**config.mk**
```make
export PLATFORM = asap7
export DESIGN_NAME = x2050_ladp
export DESIGN_NICKNAME = d
export VERILOG_FILES = /design/src/rtl/x2050_pkg.sv /design/src/rtl/x2050_ladsel.sv /design/src/rtl/x2050_ladp.sv
export SDC_FILE = /design/constraint.sdc
export NUM_CORES = 1
export LEC_CHECK = 0
export ABC_AREA = 1
export BUFFER_PORTS_ARGS = -buffer_cell BUFx2_ASAP7_75t_R
export CAP_MARGIN = 20
export CORE_MARGIN = 2
export CORE_UTILIZATION = 35
export CORNER = WC
export CTS_BUF_LIST = BUFx8_ASAP7_75t_R
export DETAILED_ROUTE_END_ITERATION = 8
export HOLD_SLACK_MARGIN = 8.0
export PLACE_DENSITY_LB_ADDON = 0.1
export SYNTH_ARGS = -nofsm -noshare
export SYNTH_HDL_FRONTEND = slang
export SYNTH_HIERARCHICAL = 1
export SYNTH_MINIMUM_KEEP_SIZE = 0
export SYNTH_SLANG_ARGS = --single-unit
```
**constraint.sdc**
```tcl
# times in ps, capacitances in fF
create_clock -name i_clk -period 625 [get_ports i_clk]
set_clock_uncertainty 20 [all_clocks]
set_input_delay 0 -clock i_clk [delete_from_list [all_inputs] [get_ports i_clk]]
set_output_delay 0 -clock i_clk [all_outputs]
set_load 5 [all_outputs]
```
**src/rtl/x2050_pkg.sv**
```systemverilog
// Shared definitions for the x2050 L-side adder input path: source encodings and stage states.
package x2050_pkg;

  typedef enum logic [2:0] {
    LX_ZERO   = 3'd0,
    LX_L      = 3'd1,
    LX_MSB    = 3'd2,
    LX_E      = 3'd3,
    LX_LHALF  = 3'd4,
    LX_LOR3   = 3'd5,
    LX_FOUR   = 3'd6,
    LX_TWOMSB = 3'd7
  } lx_t;

  typedef enum logic [1:0] {
    ST_IDLE = 2'd0,
    ST_PAR  = 2'd1,
    ST_SER  = 2'd2
  } state_t;

endpackage

```
**src/rtl/x2050_ladsel.sv**
```systemverilog
// Combinational left-input source selector; I/O mode remaps the two constant sources onto the I/O register.
module x2050_ladsel
  import x2050_pkg::*;
#(
  parameter int WIDTH = 32
) (
  input  logic             i_io_mode,
  input  logic [2:0]       i_lx,
  input  logic [3:0]       i_e,
  input  logic [WIDTH-1:0] i_l_reg,
  input  logic [1:0]       i_ioreg,
  output logic [WIDTH-1:0] o_src
);

  always_comb begin
    o_src = '0;
    case (lx_t'(i_lx))
      LX_ZERO:   o_src = '0;
      LX_L:      o_src = i_l_reg;
      LX_MSB:    o_src[WIDTH-1] = 1'b1;
      LX_E:      o_src[4:1] = i_e;
      LX_LHALF:  o_src[WIDTH-1:WIDTH/2] = i_l_reg[WIDTH/2-1:0];
      LX_LOR3: begin
        o_src      = i_l_reg;
        o_src[1:0] = 2'b11;
      end
      LX_FOUR: begin
        if (i_io_mode) o_src[1:0] = ~i_ioreg;
        else           o_src[2]   = 1'b1;
      end
      LX_TWOMSB: begin
        if (i_io_mode) o_src[1:0]             = i_ioreg;
        else           o_src[WIDTH-1:WIDTH-2] = 2'b11;
      end
      default:   o_src = '0;
    endcase
  end

endmodule

```
**src/rtl/x2050_ladp.sv**
```systemverilog
// L-side adder input stage: latches a selected operand on accept and delivers it whole or byte-serially.
// Handshake: a transfer happens on a cycle where valid & ready are both high; o_valid holds with stable data until taken.
module x2050_ladp
  import x2050_pkg::*;
#(
  parameter  int WIDTH = 32,
  localparam int LANES = WIDTH / 8,
  localparam int LW    = $clog2(LANES)
) (
  input  logic             i_clk,
  input  logic             i_reset,
  input  logic             i_valid,
  output logic             o_ready,
  input  logic             i_io_mode,
  input  logic [2:0]       i_lx,
  input  logic             i_tc,
  input  logic             i_serial,
  input  logic [3:0]       i_e,
  input  logic [WIDTH-1:0] i_l_reg,
  input  logic [1:0]       i_ioreg,
  output logic             o_valid,
  input  logic             i_ready,
  output logic [WIDTH-1:0] o_xin,
  output logic [WIDTH-1:0] o_xg,
  output logic [7:0]       o_byte,
  output logic [LW-1:0]    o_lane,
  output logic             o_last,
  output logic             o_cin,
  output logic             o_zero,
  output state_t           o_dbg_state
);

  state_t           r_state;
  state_t           w_next;
  logic [WIDTH-1:0] w_src;
  logic [WIDTH-1:0] r_xin;
  logic [WIDTH-1:0] w_xg;
  logic             r_tc;
  logic             r_zero;
  logic [LW-1:0]    r_lane;
  logic             w_accept;
  logic             w_fire;
  logic             w_lane_last;

  x2050_ladsel #(.WIDTH(WIDTH)) u_sel (
    .i_io_mode (i_io_mode),
    .i_lx      (i_lx),
    .i_e       (i_e),
    .i_l_reg   (i_l_reg),
    .i_ioreg   (i_ioreg),
    .o_src     (w_src)
  );

  assign w_accept    = i_valid & o_ready;
  assign w_fire      = o_valid & i_ready;
  assign w_lane_last = (r_lane == LW'(LANES - 1));

  always_ff @(posedge i_clk) begin
    if (i_reset) r_state <= ST_IDLE;
    else         r_state <= w_next;
  end

  // A new accept on the final beat overrides the return to idle.
  always_comb begin
    w_next = r_state;
    if (w_fire && o_last) w_next = ST_IDLE;
    if (w_accept)         w_next = i_serial ? ST_SER : ST_PAR;
  end

  always_comb begin
    o_valid = 1'b0;
    o_last  = 1'b0;
    o_cin   = 1'b0;
    case (r_state)
      ST_PAR: begin
        o_valid = 1'b1;
        o_last  = 1'b1;
        o_cin   = r_tc;
      end
      ST_SER: begin
        o_valid = 1'b1;
        o_last  = w_lane_last;
        o_cin   = r_tc & (r_lane == '0);
      end
      default: ;
    endcase
    o_ready = (r_state == ST_IDLE) | (o_valid & i_ready & o_last);
  end

  // r_tc resets to true so the gated operand reads zero out of reset.
  always_ff @(posedge i_clk) begin
    if (i_reset) begin
      r_xin  <= '0;
      r_tc   <= 1'b1;
      r_zero <= 1'b0;
      r_lane <= '0;
    end else if (w_accept) begin
      r_xin  <= w_src;
      r_tc   <= i_tc;
      r_zero <= (w_src == '0);
      r_lane <= '0;
    end else if (w_fire && !o_last) begin
      r_lane <= r_lane + 1'b1;
    end
  end

  assign w_xg = r_xin ^ {WIDTH{~r_tc}};

  always_comb begin
    o_byte = '0;
    for (int k = 0; k < LANES; k++) begin
      if (r_lane == LW'(k)) o_byte = w_xg[k*8 +: 8];
    end
  end

  assign o_xin       = r_xin;
  assign o_xg        = w_xg;
  assign o_lane      = r_lane;
  assign o_zero      = r_zero;
  assign o_dbg_state = r_state;

endmodule
```
[Word level (Yosys, flattened, before mapping)]
Index checks and enable logic that the tools add are counted.
Storage, ports and cells
  input port bits: 48
  register bits after elaboration: 38
Cells by class
  mux-type cells: 22
  bitwise operators: 8
  add/sub/neg operators: 1
  equality and inequality tests: 12
  reduce and logical (&&, ||, !) cells: 10
Operators with widths (count)
  $logic_not 32->1: 1
  $mux 8: 4
  $xor 32x32->32: 1
  $pmux 14 s2: 1
  $eq 3x3->1 const B: 4
  $mux 2: 6
  $mux 11: 1
  $pmux 1 s4: 2
  $eq 2x2->1 const B: 3
  $eq 3x2->1 const B: 2
  $pmux 1 s3: 2
  $reduce_or 2->1: 3
  $pmux 1 s5: 1
  $and 1x1->1: 4
  $eq 2x1->1 const B: 2
  $logic_not 2->1: 2
  $pmux 1 s2: 2
  $pmux 2 s2: 1
  $eq 3x1->1 const B: 1
  $add 2x1->2 const B: 1
  $logic_and 1x1->1: 2
  $mux 1: 2
  $not 2->2: 1
  $reduce_bool 2->1: 1
  3 further kinds: 3

[Logic depth before layout (Yosys ltp)]
Gate-level depths: netlist of run 1.
  word-level depth: 8
  gate-level depth with buffers: 14

[Hierarchy]
The synthesis of run 1 kept the hierarchy.
By module, submodules not included
  x2050_ladp: area an instance 41.378 um^2, cells each 331, instances 1
  x2050_ladsel: area an instance 9.054 um^2, cells each 96, instances 1

[Worst setup path before layout of run 1]
Ideal clock, no wire load.
  kind: reg2reg
  start: register r_state[1] (netlist: o_dbg_state[1])
  end: register r_xin[1] (netlist: o_xin[1])
  buffers on the path: 1
  data required time: 575.0 ps
  cell stages (with the launch flop): 9
  arrival time: 369.5 ps
  path slack: 205.5 ps
  path through: DFFHQNx1 > INVx6 > NOR2x2 > INVx4 > OAI21x1 > AOI21x1 > BUFx6f > OAI21x1 > AOI21x1
Between the ends
  elaborated cells between the ends (all ways): 10
RTL lines
  start: declaration: line x2050_ladp.sv:33  | state_t r_state;
  start signal: assignment: line x2050_ladp.sv:60  | else r_state <= w_next;
  $eq 2x2->1 / $eq 2x1->1 (equally long branches): line x2050_ladp.sv:74  | case (r_state)
  $pmux 1 s2 *: line x2050_ladp.sv:74
  via o_last: line x2050_ladp.sv:27  | output logic o_last,
  $and 1x1->1 *: line x2050_ladp.sv:87  | o_ready = (r_state == ST_IDLE) | (o_valid & i_ready & o_last);
  $or 1x1->1 *: line x2050_ladp.sv:87
  $and 1x1->1 *: line x2050_ladp.sv:54  | assign w_accept = i_valid & o_ready;
  end signal: assignment: line x2050_ladp.sv:98  | r_xin <= w_src;
  end: declaration: line x2050_ladp.sv:36  | logic [WIDTH-1:0] r_xin;
Mark *: on every way through the listed nets, which the timed path passes. The rest lies on a longest branch.
A chain may end at the register's enable or synchronous reset.

[Final worst setup path of run 1]
  start: register r_lane[0] (netlist: o_lane[0])
  end: register r_state[1] (netlist: o_dbg_state[1])
Between the ends
  longest elaborated chain between the ends: 6
  elaborated cells between the ends (all ways): 8
RTL lines
  start: declaration: line x2050_ladp.sv:40  | logic [LW-1:0] r_lane;
  start signal: assignment: line x2050_ladp.sv:103  | r_lane <= r_lane + 1'b1;
  $eq 2x2->1 *: line x2050_ladp.sv:56  | assign w_lane_last = (r_lane == LW'(LANES - 1));
  $pmux 1 s2 *: line x2050_ladp.sv:74
  $and 1x1->1: line x2050_ladp.sv:87
  $or 1x1->1: line x2050_ladp.sv:87
  $and 1x1->1: line x2050_ladp.sv:54
  $mux 2 / $reduce_bool 2->1 (equally long branches)
Every way passes the cells marked *; elsewhere a longest branch is shown, timed or not.

==> flow_metrics.py, run 1 <==
metrics = {
    "timing": {
        "rsz0062_at_grt": "false",
        "hold_ws_ps": 5.621,
        "slew_headroom_pct": 19.45,
        "min_period_ps": 519.4,
        "hold_viol_final": 0,
        "setup_tns_ps": 0,
        "worstMarginPinSlew_ps": 257.8,
        "fin_crit_sh_pct": 83.10,
        "fmax_ghz": 1.925,
        "setup_viol": 0,
        "maxSlewViolCount": 0,
    },
    "synthesis": {
        "synthCells": 427,
        "synth.largest_area_cell": "DFFHQNx1",
        "yosysTopAreaCellShare_pct": 21.97,
        "netlist_area_um2": 50.43,
        "synth_cell_types": 28,
        "ys_ff_latch": 38,
        "avgSynthCellArea_um2": 0.1181,
        "synth_area_leaders": "DFFHQNx1, NAND2x1, XNOR2x2",
        "syn-num-nets": 475,
        "yosysWarnings": 33,
        "ys_seq_area_share_pct": 21.97,
    },
    "worst_hold_path": {
        "hold_path.class": "input pin to flip-flop",
        "min_to": "o_xin[23]",
        "min_from": "i_reset",
        "min_path_cells": 2,
    },
    "cts": {
        "clk_pin_slew_ps": 24,
        "worstSkewPairLatency_ps": 68,
        "h-tree-depth": 2,
        "cts_buffer_depth": 2,
        "clock-sinks": 38,
        "cts_made_buffers": 5,
        "cts_tree": "done",
        "root_buffer": "BUFx8",
    },
    "worst_setup_path": {
        "endpoint_kind": "flip-flop",
        "startpoint_type": "flip-flop",
        "rr_endpoint": "o_dbg_state[1]",
        "reg2reg_slack_ps": 106,
        "reg2regPathDepth": 10,
        "startpoint": "o_lane[0]",
        "path_max_fanout": 37,
        "timing.rr.start": "o_lane[0]",
        "critical_path_class": "flip-flop to flip-flop",
        "cp.required_ps": 672,
        "cp_data_arrival_time_ps": 567,
    },
    "power_and_ir_drop": {
        "leakage_nw": 778.2,
        "power_density_nw_per_um2": 3203,
        "peakVddDrop_mv": 1.330,
    },
    "outcome": {
        "status": "finished, final reports clean",
    },
    "grt": {
        "grt_pass1_vias": 3834,
        "grt_pass1_wl_mm": 2.150,
        "grt_max_degree": 39,
        "grtUsageTotal_pct": 6.562,
        "overflow": 0,
    },
    "floorplanning": {
        "placementRows": 43,
        "die_area_um2": 256.1,
        "initial_core_util_pct": 36.40,
        "coreArea_um2": 138.6,
        "die_w_um": 16.00,
        "io_pins": 129,
        "fp.dieH_um": 16.00,
    },
    "route": {
        "final_antenna_net_count": 0,
        "totalWireLength_mm": 1.429,
        "m4_length_um": 126,
        "via_per_inst": 6.051,
        "drcViolationCount": 0,
        "drtPass1Iterations": 3,
        "dr.first_iter.drc_count": 63,
        "route.m3.wl_um": 629,
        "vias": 4048,
        "routedWlPerCell_um": 2.136,
        "m2_length_um": 605,
    },
    "placed_design": {
        "place_area_um2": 58.20,
        "dp_hpwl_mm": 1.180,
        "gp_congestion": 0.5410,
        "port_buffers": 128,
    },
    "cells_and_area": {
        "layout_commonest_cell": "BUFx2",
        "nNetsFinal": 630,
        "area_delta_synth_final_pct": 24.28,
        "final_cell_mix": "BUFx2, NAND2x1, INVx1, OAI21x1, AOI21x1",
        "drive_above_1_share_pct": 41.51,
        "fin_area_um2": 62.68,
        "antennaDiodeCount": 0,
    },
    "job": {
        "cap_violations": 0,
    },
}
[layer usage]
metal | up-vias | global-route usage (%) | share of wire, %
M7 | - | 0 | 0
M4 | 62 | 3.032 | 8.8
M1 | 1666 | - | -
M6 | 0 | 0 | 0
M2 | 2119 | 14.31 | 42
M5 | 0 | 2.381 | 4.7
M3 | 201 | 12.31 | 44
[final cells by class]
class                           instances  area [um^2]
Clock buffer                            5       0.8748
Clock inverter                          3       0.2479
Fill cell                             785        75.87
Inverter                               61        2.916
Multi-Input combinational cell        299        32.02
Sequential cell                        38        11.10
Tap cell                               86        2.508
Timing Repair Buffer                  177        13.02
[stage by stage]
step | instances | utilization, % | worst slack (ps) | power (mW)
floorplan | 427 | - | 205.5 | 0.1377
global placement | 615 | 42.01 | 152.5 | 0.1549
detailed placement | 615 | 42.01 | 147.6 | 0.1550
CTS | 669 | 45.24 | 103.5 | 0.2029
global route | 669 | 45.24 | 82.67 | 0.2077
finish | 669 | 45.24 | 105.6 | 0.2008
[Yosys cell counts]
master    count
INVx1        54
INVx3         1
AOI211x1      1
NOR3x1        1
XNOR2x2      32
DFFHQNx1     38
NAND2x2       2
OAI21x1      42
AOI21x1      40
NOR2x1       38
BUFx6f        8
INVx5         1
AND3x1       29
AOI22x1       1
NAND2x1      60
NAND3x1       3
INVx6         1
BUFx8         2
OA211x2       1
INVx2         3
BUFx2        11
NOR2x2        2
AO21x1       16
AO22x1       10
AND2x2       12
OR3x1         9
INVx4         1
BUFx12f       8
[repair_timing]
item,CTS,global route
setup buffers,0,0
endpoints found under the setup margin,0,0
hold buffers,46,0
gates resized for setup,0,0
hold endpoints to repair,37,0
[flip-flops by register name, indices dropped and copies added, names as in the netlist]
register     cells
r_tc             1
o_dbg_state      2
o_zero           1
o_lane           2
o_xin           32
[cells by family after synthesis]
| kind of cell | Yosys count | share of synthesized area, % |
|---|---|---|
| flip-flops | 38 | 21.97 |
| AO/OA/AOI/OAI | 111 | 25.21 |
| XOR/XNOR | 32 | 10.18 |
| AND/OR/NAND/NOR | 156 | 28.10 |
| buffers and inverters | 90 | 14.54 |
[how the worst max path moves through the flow]
stage / to / slack (ps) / cells after the start
floorplan: o_xin[1] / 206 / 8
global placement: o_xin[6] / 152 / 8
detailed placement: o_xin[6] / 148 / 8
CTS: o_dbg_state[1] / 104 / 10
global route: o_dbg_state[1] / 83 / 10
finish: o_dbg_state[1] / 106 / 10
[where the power goes]
part	leakage [nW]	internal (mW)	switching [mW]
sequential	99.7	0.0602	0.00242
clock	20.4	0.0231	0.0217
combinational	658	0.0355	0.0570
total	778	0.119	0.0811
[critical path, cell delays in order (launching register included)]
cell and delay (ps):
DFFHQNx1 140, INVx2 36, NAND2x1 37, NOR2x1 24, OAI21x1 33, AOI21x1 20, BUFx5 78, NAND2x1 33
BUFx2 34, AOI21x1 13, BUFx2 41
Power figures use the tool's default switching activity.
==> run 2, diff against run 1 <==
--- a/config.mk
+++ b/config.mk
@@ -5,7 +5,7 @@
 export SDC_FILE = /design/constraint.sdc
 export NUM_CORES = 1
 export LEC_CHECK = 0
-export ABC_AREA = 1
+export ABC_AREA = 0
 export BUFFER_PORTS_ARGS = -buffer_cell BUFx2_ASAP7_75t_R
 export CAP_MARGIN = 20
 export CORE_MARGIN = 2
==> constraint.sdc (replaced) <==
# times in ps, capacitances in fF
create_clock -name i_clk -period 430 [get_ports i_clk]
set_clock_uncertainty 20 [all_clocks]
set_input_delay 0 -clock i_clk [delete_from_list [all_inputs] [get_ports i_clk]]
set_output_delay 0 -clock i_clk [all_outputs]
set_load 5 [all_outputs]
==> run 2 against run 1 <==
Compared with the run above: the run now ends with negative setup slack unresolved; clock-buffer cell count is the same; utilization fell by 1.2 points; sequential share of layout area rose by 1.7 points; synthesized cell count shrank 6.3%; register-to-register slack worse by 64 ps; die area decreased by 5.8%; largest power group unchanged; critical path type is now flip-flop to primary output; via count decreased by 0.64%; routed wire length rose by 3.5%; synthesized area down 7.7%; cell count decreased by 10%; flip-flop and latch count stayed put.
==> flow_metrics.py, run 2 <==
metrics = {
    "route": {
        "dr.first_iter.drc_count": 138,
        "drcViolationCount": 0,
        "vias": 4022,
        "drtPass1Iterations": 4,
        "routedWlPerCell_um": 2.465,
        "via_per_inst": 6.703,
        "totalWireLength_mm": 1.479,
        "final_antenna_net_count": 0,
    },
    "synthesis": {
        "yosysTopAreaCellShare_pct": 23.79,
        "synth.largest_area_cell": "DFFHQNx1",
        "ys_seq_area_share_pct": 23.79,
        "netlist_area_um2": 46.57,
        "ys_top_cells_by_count": "AO21x1, INVx1, DFFHQNx1",
        "synth_flop_cell": "DFFHQNx1",
        "syn-num-nets": 448,
        "synth_area_leaders": "DFFHQNx1, XNOR2x2, AO21x1",
        "ys_ff_latch": 38,
        "avgSynthCellArea_um2": 0.1164,
        "yosysWarnings": 33,
        "async_flop_share_pct": 0,
        "synth_cell_types": 29,
        "synthCells": 400,
        "yosys.cell_count.top_type": "AO21x1",
    },
    "worst_setup_path": {
        "cp_data_arrival_time_ps": 418,
        "startpoint_type": "flip-flop",
        "path_max_fanout": 20,
        "endpoint_kind": "primary output",
        "reg2reg_slack_ps": 42,
        "cp.required_ps": 410,
        "rr_endpoint": "o_xin[28]",
        "reg2regPathDepth": 6,
        "critical_path_class": "flip-flop to primary output",
        "timing.rr.start": "o_lane[1]",
    },
    "timing": {
        "fin_crit_sh_pct": 101.8,
        "rsz0062_at_grt": "true",
        "slew_headroom_pct": 46.12,
        "timing.final.ws_setup_ps": -7.682,
        "setup_viol": 5,
        "maxSlewViolCount": 0,
        "fmax_ghz": 2.285,
        "worstMarginPinSlew_ps": 172.4,
        "min_period_ps": 437.7,
        "hold_viol_final": 0,
    },
    "outcome": {
        "violations": "negative setup slack",
        "status": "finished, violations left",
    },
    "floorplanning": {
        "die_area_um2": 241.3,
        "io_pins": 129,
        "die_w_um": 15.53,
        "initial_core_util_pct": 35.87,
        "fp.dieH_um": 15.53,
        "placementRows": 42,
        "coreArea_um2": 129.8,
    },
    "cells_and_area": {
        "layout_commonest_cell": "BUFx2",
        "antennaDiodeCount": 0,
        "drive_above_1_share_pct": 62.02,
        "area_delta_synth_final_pct": 22.79,
        "nNetsFinal": 563,
        "fin_area_um2": 57.18,
        "nFillCells": 728,
        "final_cell_mix": "BUFx2, AO21x1, INVx1, DFFHQNx1, OA211x2",
        "largest_reg_flops": 32,
        "fin_cells": 600,
        "multi_input_area_um2": 25.50,
        "seq_area_um2": 11.10,
    },
    "cts": {
        "clock-sinks": 38,
        "cts_tree": "done",
        "h-tree-depth": 2,
        "cts_buffer_depth": 2,
        "worstSkewPairLatency_ps": 68,
        "root_buffer": "BUFx8",
        "cts_made_buffers": 5,
        "clk_pin_slew_ps": 24,
    },
    "placed_design": {
        "port_buffers": 128,
        "place_area_um2": 51.95,
        "pre_cts_ws_ps": 3.543,
        "gp_congestion": 0.5489,
        "dp_hpwl_mm": 1.207,
        "placed_cells_incl_taps": 548,
    },
    "grt": {
        "overflow": 0,
        "grt_pass1_vias": 3608,
        "grt_max_degree": 36,
        "grtUsageTotal_pct": 6.989,
        "grt_pass1_wl_mm": 2.130,
    },
    "power_and_ir_drop": {
        "switchingPower_uw": 125.7,
        "p_sw_share_pct": 37.99,
        "clkPwrFrac_pct": 19.7,
        "p_seq_share_pct": 29.4,
        "leakage_nw": 774.3,
        "power_uw": 331.0,
        "power_density_nw_per_um2": 5789,
        "p_comb_share_pct": 50.9,
        "peakVddDrop_mv": 1.712,
        "internal-power_uw": 204.5,
    },
    "worst_hold_path": {
        "min_to": "o_xin[20]",
        "min_path_cells": 3,
        "hold_path.class": "input pin to flip-flop",
        "min_from": "i_l_reg[20]",
    },
    "job": {
        "cap_violations": 0,
    },
}
run 2: cell types whose count changed in the layout (fill, tap and decap cells not counted), sizes merged, moves of 7 or more:
cell	change
OA211	+33
OAI21	-42
AND2	+19
AND3	-7
AOI21	-39
AO21	+31
BUF	+10
AO32	+16
OA21	+14
INV	-13
NOR2	-37
AO22	-10
NAND2	-60
run 2: kinds of logic after synthesis:
kind of cell,after synthesis,synth area share [%]
xor gates and xnor gates,33,11.37
DFF,38,23.79
and+or+nand+nor,85,17.09
buffers and inverters,128,21.76
AOI/OAI and AO/OA,116,25.99
run 2: critical path: stages, from the launching register on:
cell and delay, ps:
DFFHQNx2 99, BUFx12f 43, XNOR2x2 61, AND2x2 31
OR3x1 48, OA21x2 31, BUFx6f 30
run 2: what timing repair did:
item                                   4_1_cts  5_1_grt
setup endpoints to repair                    8       41
resized for setup                           26        2
setup buffers                                1        3
hold buffers                                38        1
gates cloned                                 0        1
pin swaps                                    2        2
endpoints found under the hold margin       30        1
run 2: worst max path at each step:
| stage | from | to | cells after the start |
|---|---|---|---|
| 2_1_floorplan | i_lx[0] | o_zero | 11 |
| 3_3_place_gp | o_dbg_state[0] | o_xin[18] | 5 |
| 3_5_place_dp | o_dbg_state[0] | o_xin[18] | 5 |
| 4_1_cts | r_tc | o_byte[0] | 6 |
| 5_1_grt | r_tc | o_byte[0] | 6 |
| 6_report | r_tc | o_byte[2] | 6 |
run 2: layer usage:
layer	vias to the layer above	routed length [um]	global-route usage [%]
M4	64	165	3.387
M1	1556	-	-
M7	-	0	0
M5	0	64	2.116
M6	0	0	0
M2	2124	593	15.50
M3	278	656	13.11
run 2: final cells by class:
cell class	count	share of cell area, %
sequential	38	19.40
inverter	48	3.850
clock inverter	3	0.4335
timing repair buffer	187	25.91
tap	84	4.284
clock buffer	5	1.530
multi-input combinational	235	44.59
run 2: power by group through the flow:
| stage | Sequential (mW) | Clock, mW | Combinational [mW] |
|---|---|---|---|
| global route | 0.0977 | 0.0685 | 0.175 |
| floorplan | 0.0992 | 0 | 0.132 |
| CTS | 0.0974 | 0.0660 | 0.169 |
| detailed placement | 0.100 | 0 | 0.158 |
| finish | 0.0973 | 0.0654 | 0.168 |
| global placement | 0.0999 | 0 | 0.158 |
run 2: metrics by stage:
stage	setup TNS [ps]	hold WS, ps	utilization, %
2_1_floorplan	0	-11.23	-
3_3_place_gp	0	20.91	40.02
3_5_place_dp	0	21.06	40.02
4_1_cts	-17.92	8.052	43.69
5_1_grt	-99.45	8.629	44.05
6_report	-17.05	9.667	44.05
==> run 3, diff against run 2 <==
==> constraint.sdc (replaced) <==
# times in ps, capacitances in fF
create_clock -name i_clk -period 450 [get_ports i_clk]
set_clock_uncertainty 20 [all_clocks]
set_input_delay 0 -clock i_clk [delete_from_list [all_inputs] [get_ports i_clk]]
set_output_delay 0 -clock i_clk [all_outputs]
set_load 5 [all_outputs]
==> run 3 against run 2 <==
Compared with the run above: the run now ends clean; cell count is 2.5% lower; non-clock buffer count shrank 14; sequential power fell by 4.2%; routed wire length up 0.81%; cell area fell by 2.9%; critical path depth is the same; hold slack got worse by 1.9 ps; via count is 0.45% lower; clock power about the same; combinational power shrank 8%; global-route usage about the same; die area did not move; critical path type unchanged.
==> flow_metrics.py, run 3 (synthesized netlist as in run 2, its figures left out) <==
metrics = {
    "route": {
        "m4_length_um": 170,
        "route.m3.wl_um": 650,
        "via_per_inst": 6.844,
        "totalWireLength_mm": 1.491,
        "drcViolationCount": 0,
        "drtPass1Iterations": 4,
        "vias": 4004,
        "m2_length_um": 619,
        "dr.first_iter.drc_count": 94,
        "routedWlPerCell_um": 2.549,
        "final_antenna_net_count": 0,
    },
    "worst_hold_path": {
        "hold_path.class": "input pin to flip-flop",
        "min_from": "i_l_reg[25]",
        "min_to": "o_xin[25]",
        "min_path_cells": 3,
    },
    "power_and_ir_drop": {
        "peakVddDrop_mv": 1.701,
        "power_density_nw_per_um2": 5649,
        "power_uw": 313.7,
        "leakage_nw": 736.5,
    },
    "cells_and_area": {
        "nNetsFinal": 548,
        "final_cell_mix": "BUFx2, AO21x1, INVx1, DFFHQNx1, OA211x2",
        "nFillCells": 750,
        "fin_area_um2": 55.54,
        "utilization_pct": 42.78,
        "seq_area_um2": 11.10,
        "largest_reg_flops": 32,
        "layout_commonest_cell": "BUFx2",
        "drive_above_1_share_pct": 60.88,
        "multi_input_area_um2": 25.35,
        "fin_cells": 585,
        "antennaDiodeCount": 0,
        "area_delta_synth_final_pct": 19.25,
    },
    "floorplanning": {
        "die_w_um": 15.53,
        "die_area_um2": 241.3,
        "placementRows": 42,
        "coreArea_um2": 129.8,
        "io_pins": 129,
        "fp.dieH_um": 15.53,
        "initial_core_util_pct": 35.87,
    },
    "cts": {
        "root_buffer": "BUFx8",
        "clk_pin_slew_ps": 24,
        "worstSkewPairLatency_ps": 68,
        "clock-sinks": 38,
        "cts_buffer_depth": 2,
        "cts_setup_buffers": 0,
        "cts_tree": "done",
        "cts_made_buffers": 5,
        "h-tree-depth": 2,
    },
    "timing": {
        "timing.final.ws_setup_ps": 1.853,
        "slew_headroom_pct": 42.74,
        "setup_viol": 0,
        "fmax_ghz": 2.231,
        "hold_viol_final": 0,
        "maxSlewViolCount": 0,
        "setup_tns_ps": 0,
        "rsz0062_at_grt": "true",
        "worstMarginPinSlew_ps": 183.2,
        "hold_ws_ps": 7.760,
        "min_period_ps": 448.1,
        "fin_crit_sh_pct": 99.59,
    },
    "worst_setup_path": {
        "rr_endpoint": "o_xin[17]",
        "cp.required_ps": 430,
        "path_max_fanout": 16,
        "endpoint_kind": "primary output",
        "reg2regPathDepth": 5,
        "timing.rr.start": "o_dbg_state[0]",
        "critical_path_class": "flip-flop to primary output",
        "startpoint_type": "flip-flop",
        "cp_data_arrival_time_ps": 428,
        "reg2reg_slack_ps": 17,
    },
    "placed_design": {
        "port_buffers": 128,
        "place_area_um2": 51.54,
        "pre_cts_ws_ps": 21.76,
        "dp_hpwl_mm": 1.201,
        "placed_cells_incl_taps": 544,
        "gp_congestion": 0.5403,
    },
    "grt": {
        "grt_pass1_wl_mm": 2.128,
        "overflow": 0,
        "grt_pass1_vias": 3561,
        "grt_max_degree": 36,
        "grtUsageTotal_pct": 6.956,
    },
    "outcome": {
        "status": "finished, final reports clean",
    },
    "job": {
        "cap_violations": 0,
    },
}
## run 3: cell count changes in the layout (fill, tap and decap cells not counted), sizes merged
cell,delta
BUF,-13
INV,-1
NAND2,-1
## run 3: timing repair
action	CTS	global route
gates cloned	0	1
gates resized for setup	5	6
pin swaps	0	1
hold endpoints to repair	30	0
setup endpoints to repair	8	8
hold buffers	32	0
## run 3: area by class of cell
type / instances / area share, %
timing repair buffer: 173 / 23.84
tap: 84 / 4.411
inverter: 48 / 3.964
clock inverter: 2 / 0.2625
multi-input combinational: 234 / 45.66
clock buffer: 6 / 1.890
sequential: 38 / 19.98
## run 3: critical path: stages, from the launching register on
cell and delay [ps]:
DFFHQNx2 99, BUFx10 52, XNOR2x2 62, AND2x2 32, OR3x1 43, OA21x2 28
BUFx2 42
## run 3: how the worst max path moves through the flow
stage / startpoint / endpoint / slack (ps) / depth (start not counted)
final: r_tc / o_byte[6] / 2 / 6
after global routing: r_tc / o_byte[6] / -6 / 6
after CTS: r_tc / o_byte[0] / 1 / 6
after detailed placement: o_dbg_state[0] / o_xin[27] / 22 / 5
after global placement: o_dbg_state[0] / o_xin[21] / 24 / 5
after floorplan: i_lx[0] / o_zero / 16 / 11
## run 3: where the power goes
group / internal, mW / switching, mW
clock network: 0.0368 / 0.0287
registers: 0.0881 / 0.00502
logic: 0.0706 / 0.0837
## run 3: layer usage
metal / part of all wire (%) / track usage, % / vias to the layer above
M4: 11 / 3.193 / 53
M3: 44 / 12.83 / 284
M1: - / - / 1525
M6: 0 / 0 / 2
M5: 3.4 / 1.882 / 2
M7: 0 / 0 / -
M2: 42 / 16.04 / 2138
